**src/rtl/grn_pkg.sv**
```systemverilog
// Shared types for the gene-regulatory-network attractor search: rule select,
// worker FSM states and the default network width.
package grn_pkg;

    localparam int unsigned GRN_VECTOR_SIZE = 69;

    typedef enum logic [1:0] {
        RULE_RULE90,
        RULE_ROTL,
        RULE_NET
    } t_rule;

    typedef enum logic [2:0] {
        IDLE,
        LOAD,
        LAM,
        ADV,
        MU,
        DONE
    } t_wstate;

endpackage

```
**src/rtl/grn_next_state.sv**
```systemverilog
// Purely combinational Boolean network update f(x), selected at elaboration time by RULE.
module grn_next_state
    import grn_pkg::*;
#(
    parameter int unsigned VECTOR_SIZE = GRN_VECTOR_SIZE,
    parameter t_rule       RULE        = RULE_NET
) (
    input  logic [VECTOR_SIZE-1:0] i_state,
    output logic [VECTOR_SIZE-1:0] o_next
);

    logic [VECTOR_SIZE-1:0] w_r90;
    logic [VECTOR_SIZE-1:0] w_rotl;
    logic [VECTOR_SIZE-1:0] w_net;

    for (genvar i = 0; i < VECTOR_SIZE; i++) begin : g_bit
        localparam int unsigned Prev = (i + VECTOR_SIZE - 1) % VECTOR_SIZE;
        localparam int unsigned Nxt  = (i + 1) % VECTOR_SIZE;
        assign w_r90[i] = i_state[Prev] ^ i_state[Nxt];
        // Node switches on when activated by its left neighbour and not repressed by its right
        // one, and latches while its right neighbour stays active.
        assign w_net[i] = (i_state[Prev] & ~i_state[Nxt]) | (i_state[i] & i_state[Nxt]);
    end

    assign w_rotl = {i_state[VECTOR_SIZE-2:0], i_state[VECTOR_SIZE-1]};

    always_comb begin
        o_next = w_net;
        case (RULE)
            RULE_RULE90: o_next = w_r90;
            RULE_ROTL:   o_next = w_rotl;
            default:     o_next = w_net;
        endcase
    end

endmodule

```
**src/rtl/grn_attractor_worker.sv**
```systemverilog
// Finds attractor length (lambda) and transient length (mu) of the orbit starting at conf_in
// using Brent's cycle detection, with a watchdog on the number of iteration cycles.
module grn_attractor_worker
    import grn_pkg::*;
#(
    parameter int unsigned VECTOR_SIZE = GRN_VECTOR_SIZE,
    parameter t_rule       RULE        = RULE_NET,
    parameter int unsigned MAX_STEPS   = 2**20
) (
    input  logic                   clk,
    input  logic                   rst,
    input  logic                   start_in,
    input  logic                   done_in,
    input  logic [VECTOR_SIZE-1:0] conf_in,
    output logic [VECTOR_SIZE-1:0] conf_out,
    output logic [31:0]            length_out,
    output logic [31:0]            transient_out,
    output logic                   done_out,
    output logic                   busy_out,
    output logic                   timeout_out
);

    t_wstate                r_state;
    logic [VECTOR_SIZE-1:0] r_x0;
    logic [VECTOR_SIZE-1:0] r_tort;
    logic [VECTOR_SIZE-1:0] r_hare;
    logic [31:0]            r_power;
    logic [31:0]            r_lam;
    logic [31:0]            r_mu;
    logic [31:0]            r_adv_cnt;
    logic [31:0]            r_steps;

    logic [VECTOR_SIZE-1:0] w_a_in;
    logic [VECTOR_SIZE-1:0] w_next_a;
    logic [VECTOR_SIZE-1:0] w_next_b;
    logic                   w_accept;
    logic                   w_iter;

    // Instance A serves f(x0) in LOAD and f(tort) in MU; instance B always advances hare.
    assign w_a_in   = (r_state == LOAD) ? r_x0 : r_tort;
    assign w_accept = start_in && ((r_state == IDLE) || (r_state == DONE));
    assign w_iter   = (r_state == LAM) || (r_state == ADV) || (r_state == MU);

    grn_next_state #(
        .VECTOR_SIZE (VECTOR_SIZE),
        .RULE        (RULE)
    ) u_next_a (
        .i_state (w_a_in),
        .o_next  (w_next_a)
    );

    grn_next_state #(
        .VECTOR_SIZE (VECTOR_SIZE),
        .RULE        (RULE)
    ) u_next_b (
        .i_state (r_hare),
        .o_next  (w_next_b)
    );

    always_ff @(posedge clk or posedge rst) begin
        if (rst) begin
            r_state       <= IDLE;
            r_x0          <= '0;
            r_tort        <= '0;
            r_hare        <= '0;
            r_power       <= '0;
            r_lam         <= '0;
            r_mu          <= '0;
            r_adv_cnt     <= '0;
            r_steps       <= '0;
            conf_out      <= '0;
            length_out    <= '0;
            transient_out <= '0;
            done_out      <= 1'b0;
            busy_out      <= 1'b0;
            timeout_out   <= 1'b0;
        end else if (w_accept) begin
            r_x0        <= conf_in;
            conf_out    <= conf_in;
            r_steps     <= '0;
            done_out    <= 1'b0;
            timeout_out <= 1'b0;
            busy_out    <= 1'b1;
            r_state     <= LOAD;
        end else if (w_iter && (r_steps == MAX_STEPS)) begin
            length_out    <= '0;
            transient_out <= '0;
            timeout_out   <= 1'b1;
            done_out      <= 1'b1;
            busy_out      <= 1'b0;
            r_state       <= DONE;
        end else begin
            if (w_iter) begin
                r_steps <= r_steps + 32'd1;
            end
            case (r_state)
                LOAD: begin
                    r_tort  <= r_x0;
                    r_hare  <= w_next_a;
                    r_power <= 32'd1;
                    r_lam   <= 32'd1;
                    r_state <= LAM;
                end
                LAM: begin
                    if (r_tort == r_hare) begin
                        r_tort    <= r_x0;
                        r_hare    <= r_x0;
                        r_adv_cnt <= r_lam;
                        r_state   <= ADV;
                    end else if (r_power == r_lam) begin
                        r_tort  <= r_hare;
                        r_power <= r_power << 1;
                        r_lam   <= 32'd1;
                        r_hare  <= w_next_b;
                    end else begin
                        r_lam  <= r_lam + 32'd1;
                        r_hare <= w_next_b;
                    end
                end
                ADV: begin
                    if (r_adv_cnt == 32'd0) begin
                        r_mu    <= '0;
                        r_state <= MU;
                    end else begin
                        r_hare    <= w_next_b;
                        r_adv_cnt <= r_adv_cnt - 32'd1;
                    end
                end
                MU: begin
                    if (r_tort == r_hare) begin
                        length_out    <= r_lam;
                        transient_out <= r_mu;
                        done_out      <= 1'b1;
                        busy_out      <= 1'b0;
                        r_state       <= DONE;
                    end else begin
                        r_tort <= w_next_a;
                        r_hare <= w_next_b;
                        r_mu   <= r_mu + 32'd1;
                    end
                end
                DONE: begin
                    if (done_in) begin
                        done_out <= 1'b0;
                        r_state  <= IDLE;
                    end
                end
                default: r_state <= r_state;
            endcase
        end
    end

endmodule

```
**config.mk**
```make
export PLATFORM = ihp-sg13g2
export DESIGN_NAME = grn_attractor_worker
export DESIGN_NICKNAME = d
export VERILOG_FILES = /design/src/rtl/grn_pkg.sv /design/src/rtl/grn_next_state.sv /design/src/rtl/grn_attractor_worker.sv
export SDC_FILE = /design/constraint.sdc
export NUM_CORES = 2
export LEC_CHECK = 0
export BUFFER_PORTS_ARGS = -buffer_cell sg13g2_buf_1
export CORE_ASPECT_RATIO = 0.75
export CORE_MARGIN = 30
export CORE_UTILIZATION = 32
export DETAILED_ROUTE_END_ITERATION = 12
export GPL_ROUTABILITY_DRIVEN = 1
export PLACE_DENSITY = 0.57
export SYNTH_ARGS = -nofsm -noshare
export SYNTH_HDL_FRONTEND = slang
export SYNTH_SLANG_ARGS = --single-unit
```
**constraint.sdc**
```tcl
create_clock -name clk -period 8.2 [get_ports clk]
set_input_delay 0 -clock clk [delete_from_list [all_inputs] [get_ports clk]]
set_output_delay 0 -clock clk [all_outputs]
set_load 0.05 [all_outputs]
```
**ihp-sg13g2_excerpts/config.mk**
```make
# From ihp-sg13g2/config.mk (excerpt)
# The design's config.mk overrides what is set with ?=.
export DONT_USE_CELLS += \
sg13g2_lgcp_1 \
sg13g2_sighold \
sg13g2_slgcp_1 \
sg13g2_dfrbp_2
export IO_PLACER_V ?= Metal2
export IO_PLACER_H ?= Metal3
export MIN_ROUTING_LAYER    ?= Metal2
export MAX_ROUTING_LAYER    ?= Metal5
```
**ihp-sg13g2_excerpts/tech.lef**
```lef
# From ihp-sg13g2/lef/sg13g2_tech.lef (excerpt)
LAYER Metal1
  TYPE ROUTING ;
  DIRECTION HORIZONTAL ;
  PITCH 0.42 ;
  WIDTH 0.16 ;
END Metal1
LAYER Metal2
  TYPE ROUTING ;
  DIRECTION VERTICAL ;
  PITCH 0.48 ;
  WIDTH 0.20 ;
END Metal2
LAYER Metal3
  TYPE ROUTING ;
  DIRECTION HORIZONTAL ;
  PITCH 0.42 ;
  WIDTH 0.20 ;
END Metal3
LAYER Metal4
  TYPE ROUTING ;
  DIRECTION VERTICAL ;
  PITCH 0.48 ;
  WIDTH 0.20 ;
END Metal4
LAYER Metal5
  TYPE ROUTING ;
  DIRECTION HORIZONTAL ;
  PITCH 0.42 ;
  WIDTH 0.20 ;
END Metal5
# From ihp-sg13g2/lef/sg13g2_stdcell.lef (excerpt)
SITE CoreSite
  CLASS CORE ;
  SIZE 0.48 BY 3.78 ;
END CoreSite
```
**ihp-sg13g2_excerpts/setRC.tcl**
```tcl
# From ihp-sg13g2/setRC.tcl (excerpt)
# Resistance in kohm and capacitance in pF, per um of wire. Final timing uses extracted values instead.
set_layer_rc -layer Metal2 -resistance 2.53519E-03 -capacitance 1.69121E-04
set_layer_rc -layer Metal3 -resistance 1.54329E-03 -capacitance 1.82832E-04
set_layer_rc -layer Metal4 -resistance 6.31424E-04 -capacitance 1.66454E-04
set_layer_rc -layer Metal5 -resistance 6.84051E-04 -capacitance 8.57431E-05
set_wire_rc -signal -resistance 2.07259E-03 -capacitance 1.73072E-04
set_wire_rc -clock -resistance 2.48603E-03 -capacitance 1.44812E-04
```
**ihp-sg13g2_excerpts/cells.lib**
```liberty
/* Parts of the Liberty data used for synthesis and timing (excerpt, values as in the source). It
   holds, for a selection of cell families, the type with the most instances after synthesis. Some
   cells of the worst setup path after layout are included. Delay tables are given for some arcs of
   that path, cut to the rows and columns near its slews and loads. Of an arc's conditions, only
   those that set its delay on the path are kept. Other cells, attributes and tables are omitted. */
/* ihp-sg13g2/lib/sg13g2_stdcell_typ_1p20V_25C.lib */
library (sg13g2_stdcell_typ_1p20V_25C) {
  delay_model : table_lookup;
  capacitive_load_unit (1,pf);
  leakage_power_unit : "1pW";
  time_unit : "1ns";
  voltage_unit : "1V";
  nom_temperature : 25;
  nom_voltage : 1.2;
  operating_conditions (sg13g2_stdcell_typ_1p20V_25C) {
    process : 1;
    temperature : 25;
    voltage : 1.2;
  }
  lu_table_template (TIMING_DELAY_7x7ds1) {
    variable_1 : input_net_transition;
    variable_2 : total_output_net_capacitance;
  }
  cell (sg13g2_a21oi_1) {
    area : 9.072;
    cell_leakage_power : 114.477;
    pin (Y) {
      direction : "output";
      function : "!((A1*A2)+B1)";
      timing () {
        related_pin : "A1";
        timing_sense : negative_unate;
        timing_type : combinational;
        cell_fall (TIMING_DELAY_7x7ds1) {
          index_1 ("0.174, 0.3294");
          index_2 ("0.001, 0.0234");
          values ( \
            "0.0868663, 0.213236", \
            "0.112125, 0.271752" \
          );
        }
      }
    }
    pin (A1) {
      direction : "input";
      capacitance : 0.00301392;
    }
    pin (A2) {
      direction : "input";
      capacitance : 0.00304949;
    }
    pin (B1) {
      direction : "input";
      capacitance : 0.00287829;
    }
  }
  cell (sg13g2_buf_1) {
    area : 7.2576;
    pin (X) {
      direction : "output";
      function : "A";
      timing () {
        related_pin : "A";
        timing_sense : positive_unate;
        timing_type : combinational;
        cell_rise (TIMING_DELAY_7x7ds1) {
          index_1 ("0.0966, 0.174, 0.3294, 0.6408");
          index_2 ("0.0234, 0.039, 0.0648");
          values ( \
            "0.149228, 0.192875, 0.26469", \
            "0.170779, 0.214343, 0.286279", \
            "0.202704, 0.246186, 0.317797", \
            "0.249008, 0.292117, 0.363637" \
          );
        }
      }
    }
    pin (A) {
      direction : "input";
      capacitance : 0.00226339;
    }
  }
  cell (sg13g2_dfrbpq_1) {
    area : 48.9888;
    cell_leakage_power : 510.516;
    pin (Q) {
      direction : "output";
      function : "IQ";
      timing () {
        related_pin : "CLK";
        timing_sense : non_unate;
        timing_type : rising_edge;
        cell_fall (TIMING_DELAY_7x7ds1) {
          index_1 ("0.0186, 0.0966, 0.174");
          index_2 ("0.001, 0.0234, 0.039, 0.0648");
          values ( \
            "0.154285, 0.209118, 0.243731, 0.300859", \
            "0.191894, 0.246853, 0.281603, 0.338701", \
            "0.217177, 0.272107, 0.306819, 0.363899" \
          );
        }
      }
    }
    pin (CLK) {
      direction : "input";
      capacitance : 0.00276968;
    }
    pin (D) {
      direction : "input";
      capacitance : 0.00141962;
    }
    pin (RESET_B) {
      direction : "input";
      capacitance : 0.00508666;
    }
    ff (IQ,IQN) {
      clear : "RESET_B'";
      clocked_on : "CLK";
      next_state : "D";
    }
  }
  cell (sg13g2_nand2_1) {
    area : 7.2576;
    cell_leakage_power : 81.2456;
    pin (Y) {
      direction : "output";
      function : "!(A*B)";
    }
    pin (A) {
      direction : "input";
      capacitance : 0.00288593;
    }
    pin (B) {
      direction : "input";
      capacitance : 0.00297812;
    }
  }
  cell (sg13g2_nand4_1) {
    area : 10.8864;
    pin (Y) {
      direction : "output";
      function : "!(A*B*C*D)";
      timing () {
        related_pin : "B";
        timing_sense : negative_unate;
        timing_type : combinational;
        cell_fall (TIMING_DELAY_7x7ds1) {
          index_1 ("0.3294, 0.6408");
          index_2 ("0.001, 0.0234, 0.039");
          values ( \
            "0.142168, 0.366828, 0.495835", \
            "0.179651, 0.458491, 0.602686" \
          );
        }
      }
    }
    pin (A) {
      direction : "input";
      capacitance : 0.00287103;
    }
    pin (B) {
      direction : "input";
      capacitance : 0.00301034;
    }
    pin (C) {
      direction : "input";
      capacitance : 0.00302907;
    }
    pin (D) {
      direction : "input";
      capacitance : 0.00299934;
    }
  }
  cell (sg13g2_nor4_1) {
    area : 10.8864;
    pin (Y) {
      direction : "output";
      function : "!(A+B+C+D)";
      timing () {
        related_pin : "B";
        timing_sense : negative_unate;
        timing_type : combinational;
        cell_rise (TIMING_DELAY_7x7ds1) {
          index_1 ("0.0186, 0.0966, 0.174");
          index_2 ("0.0234, 0.039, 0.0648");
          values ( \
            "0.377816, 0.561058, 0.863887", \
            "0.404107, 0.587948, 0.891238", \
            "0.425111, 0.609337, 0.912966" \
          );
        }
      }
    }
    pin (A) {
      direction : "input";
      capacitance : 0.00298675;
    }
    pin (B) {
      direction : "input";
      capacitance : 0.003003;
    }
    pin (C) {
      direction : "input";
      capacitance : 0.00297233;
    }
    pin (D) {
      direction : "input";
      capacitance : 0.00283259;
    }
  }
  cell (sg13g2_o21ai_1) {
    area : 9.072;
    cell_leakage_power : 126.64;
    pin (Y) {
      direction : "output";
      function : "!((A1+A2)*B1)";
    }
    pin (A1) {
      direction : "input";
      capacitance : 0.00337155;
    }
    pin (A2) {
      direction : "input";
      capacitance : 0.0033406;
    }
    pin (B1) {
      direction : "input";
      capacitance : 0.00320963;
    }
  }
  cell (sg13g2_xor2_1) {
    area : 14.5152;
    pin (X) {
      direction : "output";
      function : "(A^B)";
      timing () {
        related_pin : "A";
        timing_sense : positive_unate;
        timing_type : combinational;
        when : "!B";
        cell_fall (TIMING_DELAY_7x7ds1) {
          index_1 ("0.0186, 0.0966, 0.174");
          index_2 ("0.001, 0.0234, 0.039");
          values ( \
            "0.0876569, 0.14919, 0.184604", \
            "0.116582, 0.179129, 0.214719", \
            "0.136023, 0.200303, 0.236138" \
          );
        }
      }
    }
    pin (A) {
      direction : "input";
      capacitance : 0.00574527;
    }
    pin (B) {
      direction : "input";
      capacitance : 0.00513561;
    }
  }
}
```
; ---- Yosys cells after proc, flatten, opt, wreduce, memory -nomap -nowiden
; Index checks and enable logic that the tools add are counted.
[classes]
bitwise_logic = 554
n_addsub = 4
n_reduce_logical = 31
n_eq_ne = 20
mux = 47
[op_table]
columns = cell, count
row1 = 2-to-1 mux 32 bit, 16
row2 = 2-to-1 mux 69 bit, 7
row3 = AND 1 bit, 276
row4 = one-hot mux 69 bit (4 select lines), 1
row5 = one-hot mux 32 bit (2 select lines), 4
row6 = one-hot mux 69 bit (3 select lines), 1
row7 = inverter 1 bit, 140
row8 = bitwise OR 1 bit, 138
row9 = adder 32 x 1 -> 32 bit (second input constant), 3
row10 = == test 69 bit, 1
row11 = == test 32 x 21 -> 1 bit (second input constant), 1
row12 = == test 32 bit, 1
row13 = logical NOT 32 bit, 1
row14 = subtractor 32 x 1 -> 32 bit (second input constant), 1
row15 = AND reduction 5 bit, 6
row16 = 2-to-1 mux 3 bit, 6
row17 = one-hot mux 3 bit (5 select lines), 1
row18 = nonzero test 2 bit, 7
row19 = inequality test 4 x 2 -> 1 bit (second input constant), 3
row20 = 2-to-1 mux 1 bit, 10
row21 = nonzero test 3 bit, 3
row22 = inequality test 2 bit (second input constant), 4
row23 = nonzero test 4 bit, 2
row24 = nonzero test 7 bit, 1
row25 = 13 further kinds, 22
[totals]
regBits = 437
wordCells = 670
input_bits = 73

; ---- Logic depth before layout (Yosys ltp)
[depth]
word_depth = 7
ltp_mapped = 14
ltp_nobuf = 8

; ---- Cells and area by module
; Synthesis repeated with hierarchy kept, for this count alone.
[unflattened]
cells_unflattened = 2879
hier_area_um2 = 47231.0
[by_module_without_submodules]
columns = mod, seq_area_each_um2, area_each_um2, cells_per_inst, n_inst
row1 = grn_attractor_worker, 21408.1, 44727.1, 2741, 1
row2 = grn_next_state, 0.0, 1251.9, 69, 2

; ---- Least setup slack after synthesis
; OpenSTA, ideal clock, no wires.
[synth_path]
path_kind = reg2reg
from = register r_hare[26]
to = register r_tort[0]
arrival_time_ns = 1.579
path_slack_ns = 6.497
path_stages_with_launch = 15
required_time_ns = 8.076
n_path_buf = 6
setup_ns = 0.124
synth_period_minus_slack_ns = 1.703
path_cell_list = dfrbpq_1 -> buf_2 -> xor2_1 -> nor4_1 -> nand4_1 -> or2_1 -> buf_4 -> nor2_1 -> buf_4 -> a21o_1 -> buf_4 -> buf_8 -> buf_8 -> a221oi_1 -> a21oi_1
[synth_via]
elab_chain_len = 3
[synth_lines]
columns = item, line
row1 = start: declaration, grn_attractor_worker.sv:26  ; logic [VECTOR_SIZE-1:0] r_hare;
row2 = start signal: assignment, grn_attractor_worker.sv:99  ; r_hare <= w_next_a;
row3 = start signal: assignment, grn_attractor_worker.sv:107  ; r_hare <= r_x0;
row4 = start signal: assignment, grn_attractor_worker.sv:114  ; r_hare <= w_next_b;
row5 = == test 69 bit (*), "grn_attractor_worker.sv:105, grn_attractor_worker.sv:130"
row6 = inequality test 3 x 1 -> 1 bit (no line) (tied with other cells), -
row7 = AND reduction 5 bit (no line) or one-hot mux 69 bit (3 select lines) (tied branches), -
row8 = end signal: assignment, grn_attractor_worker.sv:106  ; r_tort <= r_x0;
row9 = end signal: assignment, grn_attractor_worker.sv:111  ; r_tort <= r_hare;
row10 = end signal: assignment, grn_attractor_worker.sv:137  ; r_tort <= w_next_a;
row11 = end: declaration, grn_attractor_worker.sv:25  ; logic [VECTOR_SIZE-1:0] r_tort;
; Mark *: on every way between the ends. The rest lies on a longest branch, timed or not.
; A chain may end at the register's enable or synchronous reset.

; ---- Worst setup path in the final report
[layout_path]
from = register r_hare[17]
to = register r_tort[33]
; Same word-level chain as after synthesis.

; ---- Use of the excerpt's cells after synthesis
[synth_cell_usage]
columns = cell_type, count, area_um2
row1 = dfrbpq_1, 437, 21408.1
row2 = a21oi_1, 325, 2948.4
row3 = nand2_1, 292, 2119.2
row4 = o21ai_1, 286, 2594.6
row5 = buf_1, 255, 1850.7
row6 = xor2_1, 59, 856.4
row7 = nand4_1, 43, 468.1
row8 = nor4_1, 34, 370.1
row9 = types not in the excerpt (30), 1481, 17611.6
row10 = all cells, 3212, 50227.2

; ---- Slew, load and delay along the final worst setup path
; Extracted parasitics: loads include the wires, and delays are computed at the effective capacitance, not at the whole load.
[layout_path_start]
path_kind = reg2reg
launch_clk_at_ns = 0.3029
[layout_path_arcs]
columns = cell_type, arc, edge_in_out, wire_delay_in_ns, input_slew_ns, fanout, load_pF, arc_delay_ns
row1 = dfrbpq_1, CLK -> Q, rise -> fall, 0.0000, 0.0263, 6, 0.0337, 0.2355
row2 = xor2_1, A -> X, fall -> fall, 0.0006, 0.1087, 1, 0.0072, 0.1370
row3 = nor4_1, B -> Y, fall -> rise, 0.0001, 0.0723, 1, 0.0262, 0.4285
row4 = nand4_1, B -> Y, rise -> fall, 0.0008, 0.4774, 3, 0.0300, 0.4669
row5 = nor2_2, B -> Y, fall -> rise, 0.0012, 0.3915, 8, 0.0371, 0.2743
row6 = a21oi_1, A1 -> Y, rise -> fall, 0.0006, 0.2312, 4, 0.0185, 0.2046
row7 = a221oi_1, C1 -> Y, fall -> rise, 0.0001, 0.1589, 4, 0.0361, 0.3785
row8 = buf_1, A -> X, rise -> rise, 0.0007, 0.4996, 6, 0.0348, 0.2594
row9 = buf_1, A -> X, rise -> rise, 0.0004, 0.1498, 7, 0.0423, 0.2159
row10 = buf_1, A -> X, rise -> rise, 0.0016, 0.1777, 7, 0.0314, 0.1936
row11 = buf_1, A -> X, rise -> rise, 0.0002, 0.1344, 8, 0.0464, 0.2228
row12 = nor2b_1, B_N -> Y, rise -> rise, 0.0016, 0.1939, 1, 0.0060, 0.1601
row13 = a21oi_1, B1 -> Y, rise -> fall, 0.0001, 0.0712, 1, 0.0023, 0.0410
[layout_capture]
arrival_time_ns = 3.5288
required_time_ns = 8.3726
path_slack_ns = 4.8438

==> summary.txt <==
outcome: finished clean
core area: 155000 sq um
Pwr Density: 192 nW/um^2
global-route wire length before repair: 180000 um
Pins Over Slew Limit: 0
Worst-Skew Late Latency: 0.31 ns
Syn Inst Count: 3212
Mapped Nets: 3285
worst rel slew slack: 72.0%
number of synthesis warnings: 1
drt total wl: 120000 um
WHS Path Cells: 4
CP Class: flip-flop to flip-flop
r2r endpoint: r_tort[33]
Fin. Hold Viols: 0
Post-DP HPWL: 92900 um
Setup WS post-layout: 4.84 ns
IO buf count: 208
Worst Hold Class: primary input to flip-flop
crit path max fanout: 8
register area share after synthesis: 42.6%
sum of negative setup slack: 0 ns
nets: 3492
Place WS: 4.97 ns
Lkg Pwr: 6650 nW
# rows: 90
pin count of the biggest net entering global routing: 9
die extent in y: 403 um
first-iteration detailed-routing DRC count: 1120
DR DRC count: 0
Area growth syn-to-layout: 6.53%
Routed WL per cell: 35.2 um
RePlAce Congestion: 0.518
n_diodes: 0
CTS tree: built
Total Routing Usage GR: 7.28%
RSZ-0062 raised after global routing: false
final antenna-violating net count: 0
share of layout cells above drive strength 1: 2.37%
clock sinks: 437
GR Overflow Total: 0
commonest cells after routing, fill and taps aside: buf_1 (577), dfrbpq_1 (437), a21oi_1 (325)
Max Buffers Root-to-Sink: 3
pins over their fanout limit: 0
chip width: 517 um
number of global-route vias before repair: 24700
CTS root buffer: buf_16
IO Pins: 209
Reg-to-Reg Start: r_hare[17]
most common cell after layout, fill and taps aside: buf_1
Yosys reg bits: 437
Crit. End Element: flip-flop
type of origin of the critical path: flip-flop
Initial Util: 32.3%
setup violators final: 0
initial antenna violation count: 0
Avg Cell Area, Syn: 15.6 sq um
VDD IR max: 0.00268 V
Slew @ Worst Pin: 0.701 ns
Worst EP required: 8.37 ns
Pre-antenna DRT Iters: 5
WHS Endpoint: r_state[2]
DIE AREA: 209000 sq um
Peak Freq: 298 MHz
Max-Cap Viols: 0
clk_skew: 0.00912 ns
hold path start: done_in
DR vias/cell: 6.91
cts bufs inserted: 64
synthesized cell area: 50200 sq um
Cell variety after synth: 38
Tapcells: 0
clock slew at reported path FFs: 0.03 ns
Final period util: 40.9%
minimum clock period: 3.36 ns
vias: 23600
H-tree depth: 3
R2R setup slack: 4.84 ns
worst r2r path cells: 12
Data arrival, critical path: 3.53 ns
==> Yosys cell counts <==
library cell / count / area [sq um]
a21o_1: 131 / 1660
a21oi_1: 325 / 2950
a21oi_2: 1 / 14.5
a221oi_1: 110 / 1600
a22oi_1: 117 / 1270
and2_1: 54 / 490
and3_1: 14 / 178
and4_1: 8 / 116
buf_1: 255 / 1850
buf_16: 3 / 136
buf_2: 170 / 1540
buf_4: 38 / 552
buf_8: 40 / 943
dfrbpq_1: 437 / 21400
inv_1: 44 / 240
inv_2: 1 / 7.26
mux2_1: 194 / 3520
mux4_1: 1 / 38.1
nand2_1: 292 / 2120
nand2b_1: 33 / 299
nand3_1: 55 / 499
nand3b_1: 56 / 711
nand4_1: 43 / 468
nor2_1: 202 / 1470
nor2_2: 3 / 32.7
nor2b_1: 92 / 835
nor3_1: 31 / 281
nor3_2: 3 / 49.0
nor4_1: 34 / 370
nor4_2: 5 / 109
o21ai_1: 286 / 2590
or2_1: 10 / 90.7
or2_2: 1 / 10.9
or3_1: 4 / 50.8
or3_2: 1 / 14.5
or4_1: 1 / 14.5
xnor2_1: 58 / 842
xor2_1: 59 / 856
==> final cells by class <==
type,count,area [sq um]
fillers,10000,102000
multi-input cells,2224,23600
flip-flops and latches,437,21400
repair buffers,647,5330
clock buffers,66,2970
inverters,45,247
==> state kept, by name, summed over array words and instances, names as in the netlist <==
register and count:
done_out 1, r_lam 32, r_mu 32, r_adv_cnt 32, timeout_out 1, r_steps 32, length_out 32, r_state 3
transient_out 32, r_x0 69, r_tort 69, busy_out 1, r_hare 69, r_power 32
==> worst max-delay path, stage by stage (launching register included) <==
cell	delay, ns
dfrbpq_1	0.24
xor2_1	0.14
nor4_1	0.43
nand4_1	0.47
nor2_2	0.27
a21oi_1	0.20
a221oi_1	0.38
buf_1	0.26
buf_1	0.22
buf_1	0.19
buf_1	0.22
nor2b_1	0.16
a21oi_1	0.04
==> cells by family after synthesis <==
| logic type | share of synthesized area, % |
|---|---|
| compound gates | 20.1 |
| xor+xnor | 3.38 |
| buf+inv | 10.5 |
| flops | 42.6 |
| mux | 7.08 |
| simple gates | 16.3 |
==> power by group <==
group / internal (mW) / switching (mW)
clock: 1.16 / 0.667
combinational: 1.65 / 2.37
sequential: 3.80 / 0.632
total: 6.61 / 3.67
==> repair_timing <==
action | CTS | global route
setup buffers | 0 | 0
hold buffers | 70 | 0
resized for setup | 0 | 0
hold endpoints to repair | 71 | 0
==> metrics by stage <==
step                hold slack (ns)  cells  cell area [sq um]  util [%]  power (mW)
floorplan                     0.129   3212              50200         -        7.67
global placement              0.187   3283              49400      31.8        8.40
detailed placement            0.189   3283              49400      31.8        8.39
CTS                          0.0403   3419              53500      34.4        10.3
global route                 0.0555   3419              53500      34.4        10.8
finish                       0.0910   3419              53500      34.4        10.3
==> worst max path at each step <==
stage | depth (start not counted) | start | endpoint | slack, ns
4_1_cts | 14 | r_hare[17] | r_hare[48] | 4.95
5_1_grt | 14 | r_hare[17] | r_hare[48] | 4.67
2_1_floorplan | 1 | rst | busy_out | 0.65
3_5_place_dp | 11 | r_hare[17] | transient_out[17] | 4.97
6_report | 12 | r_hare[17] | r_tort[33] | 4.84
3_3_place_gp | 13 | r_hare[58] | r_tort[51] | 4.95
==> routing by layer <==
layer | vias up | global-route usage, % | routed length (um)
Metal1 | 11900 | - | -
Metal2 | 11300 | 15.2 | 55300
Metal3 | 397 | 13.9 | 63000
Metal4 | 12 | 0.00400 | 2140
Metal5 | - | 0 | 48
Power figures use the tool's default switching activity.
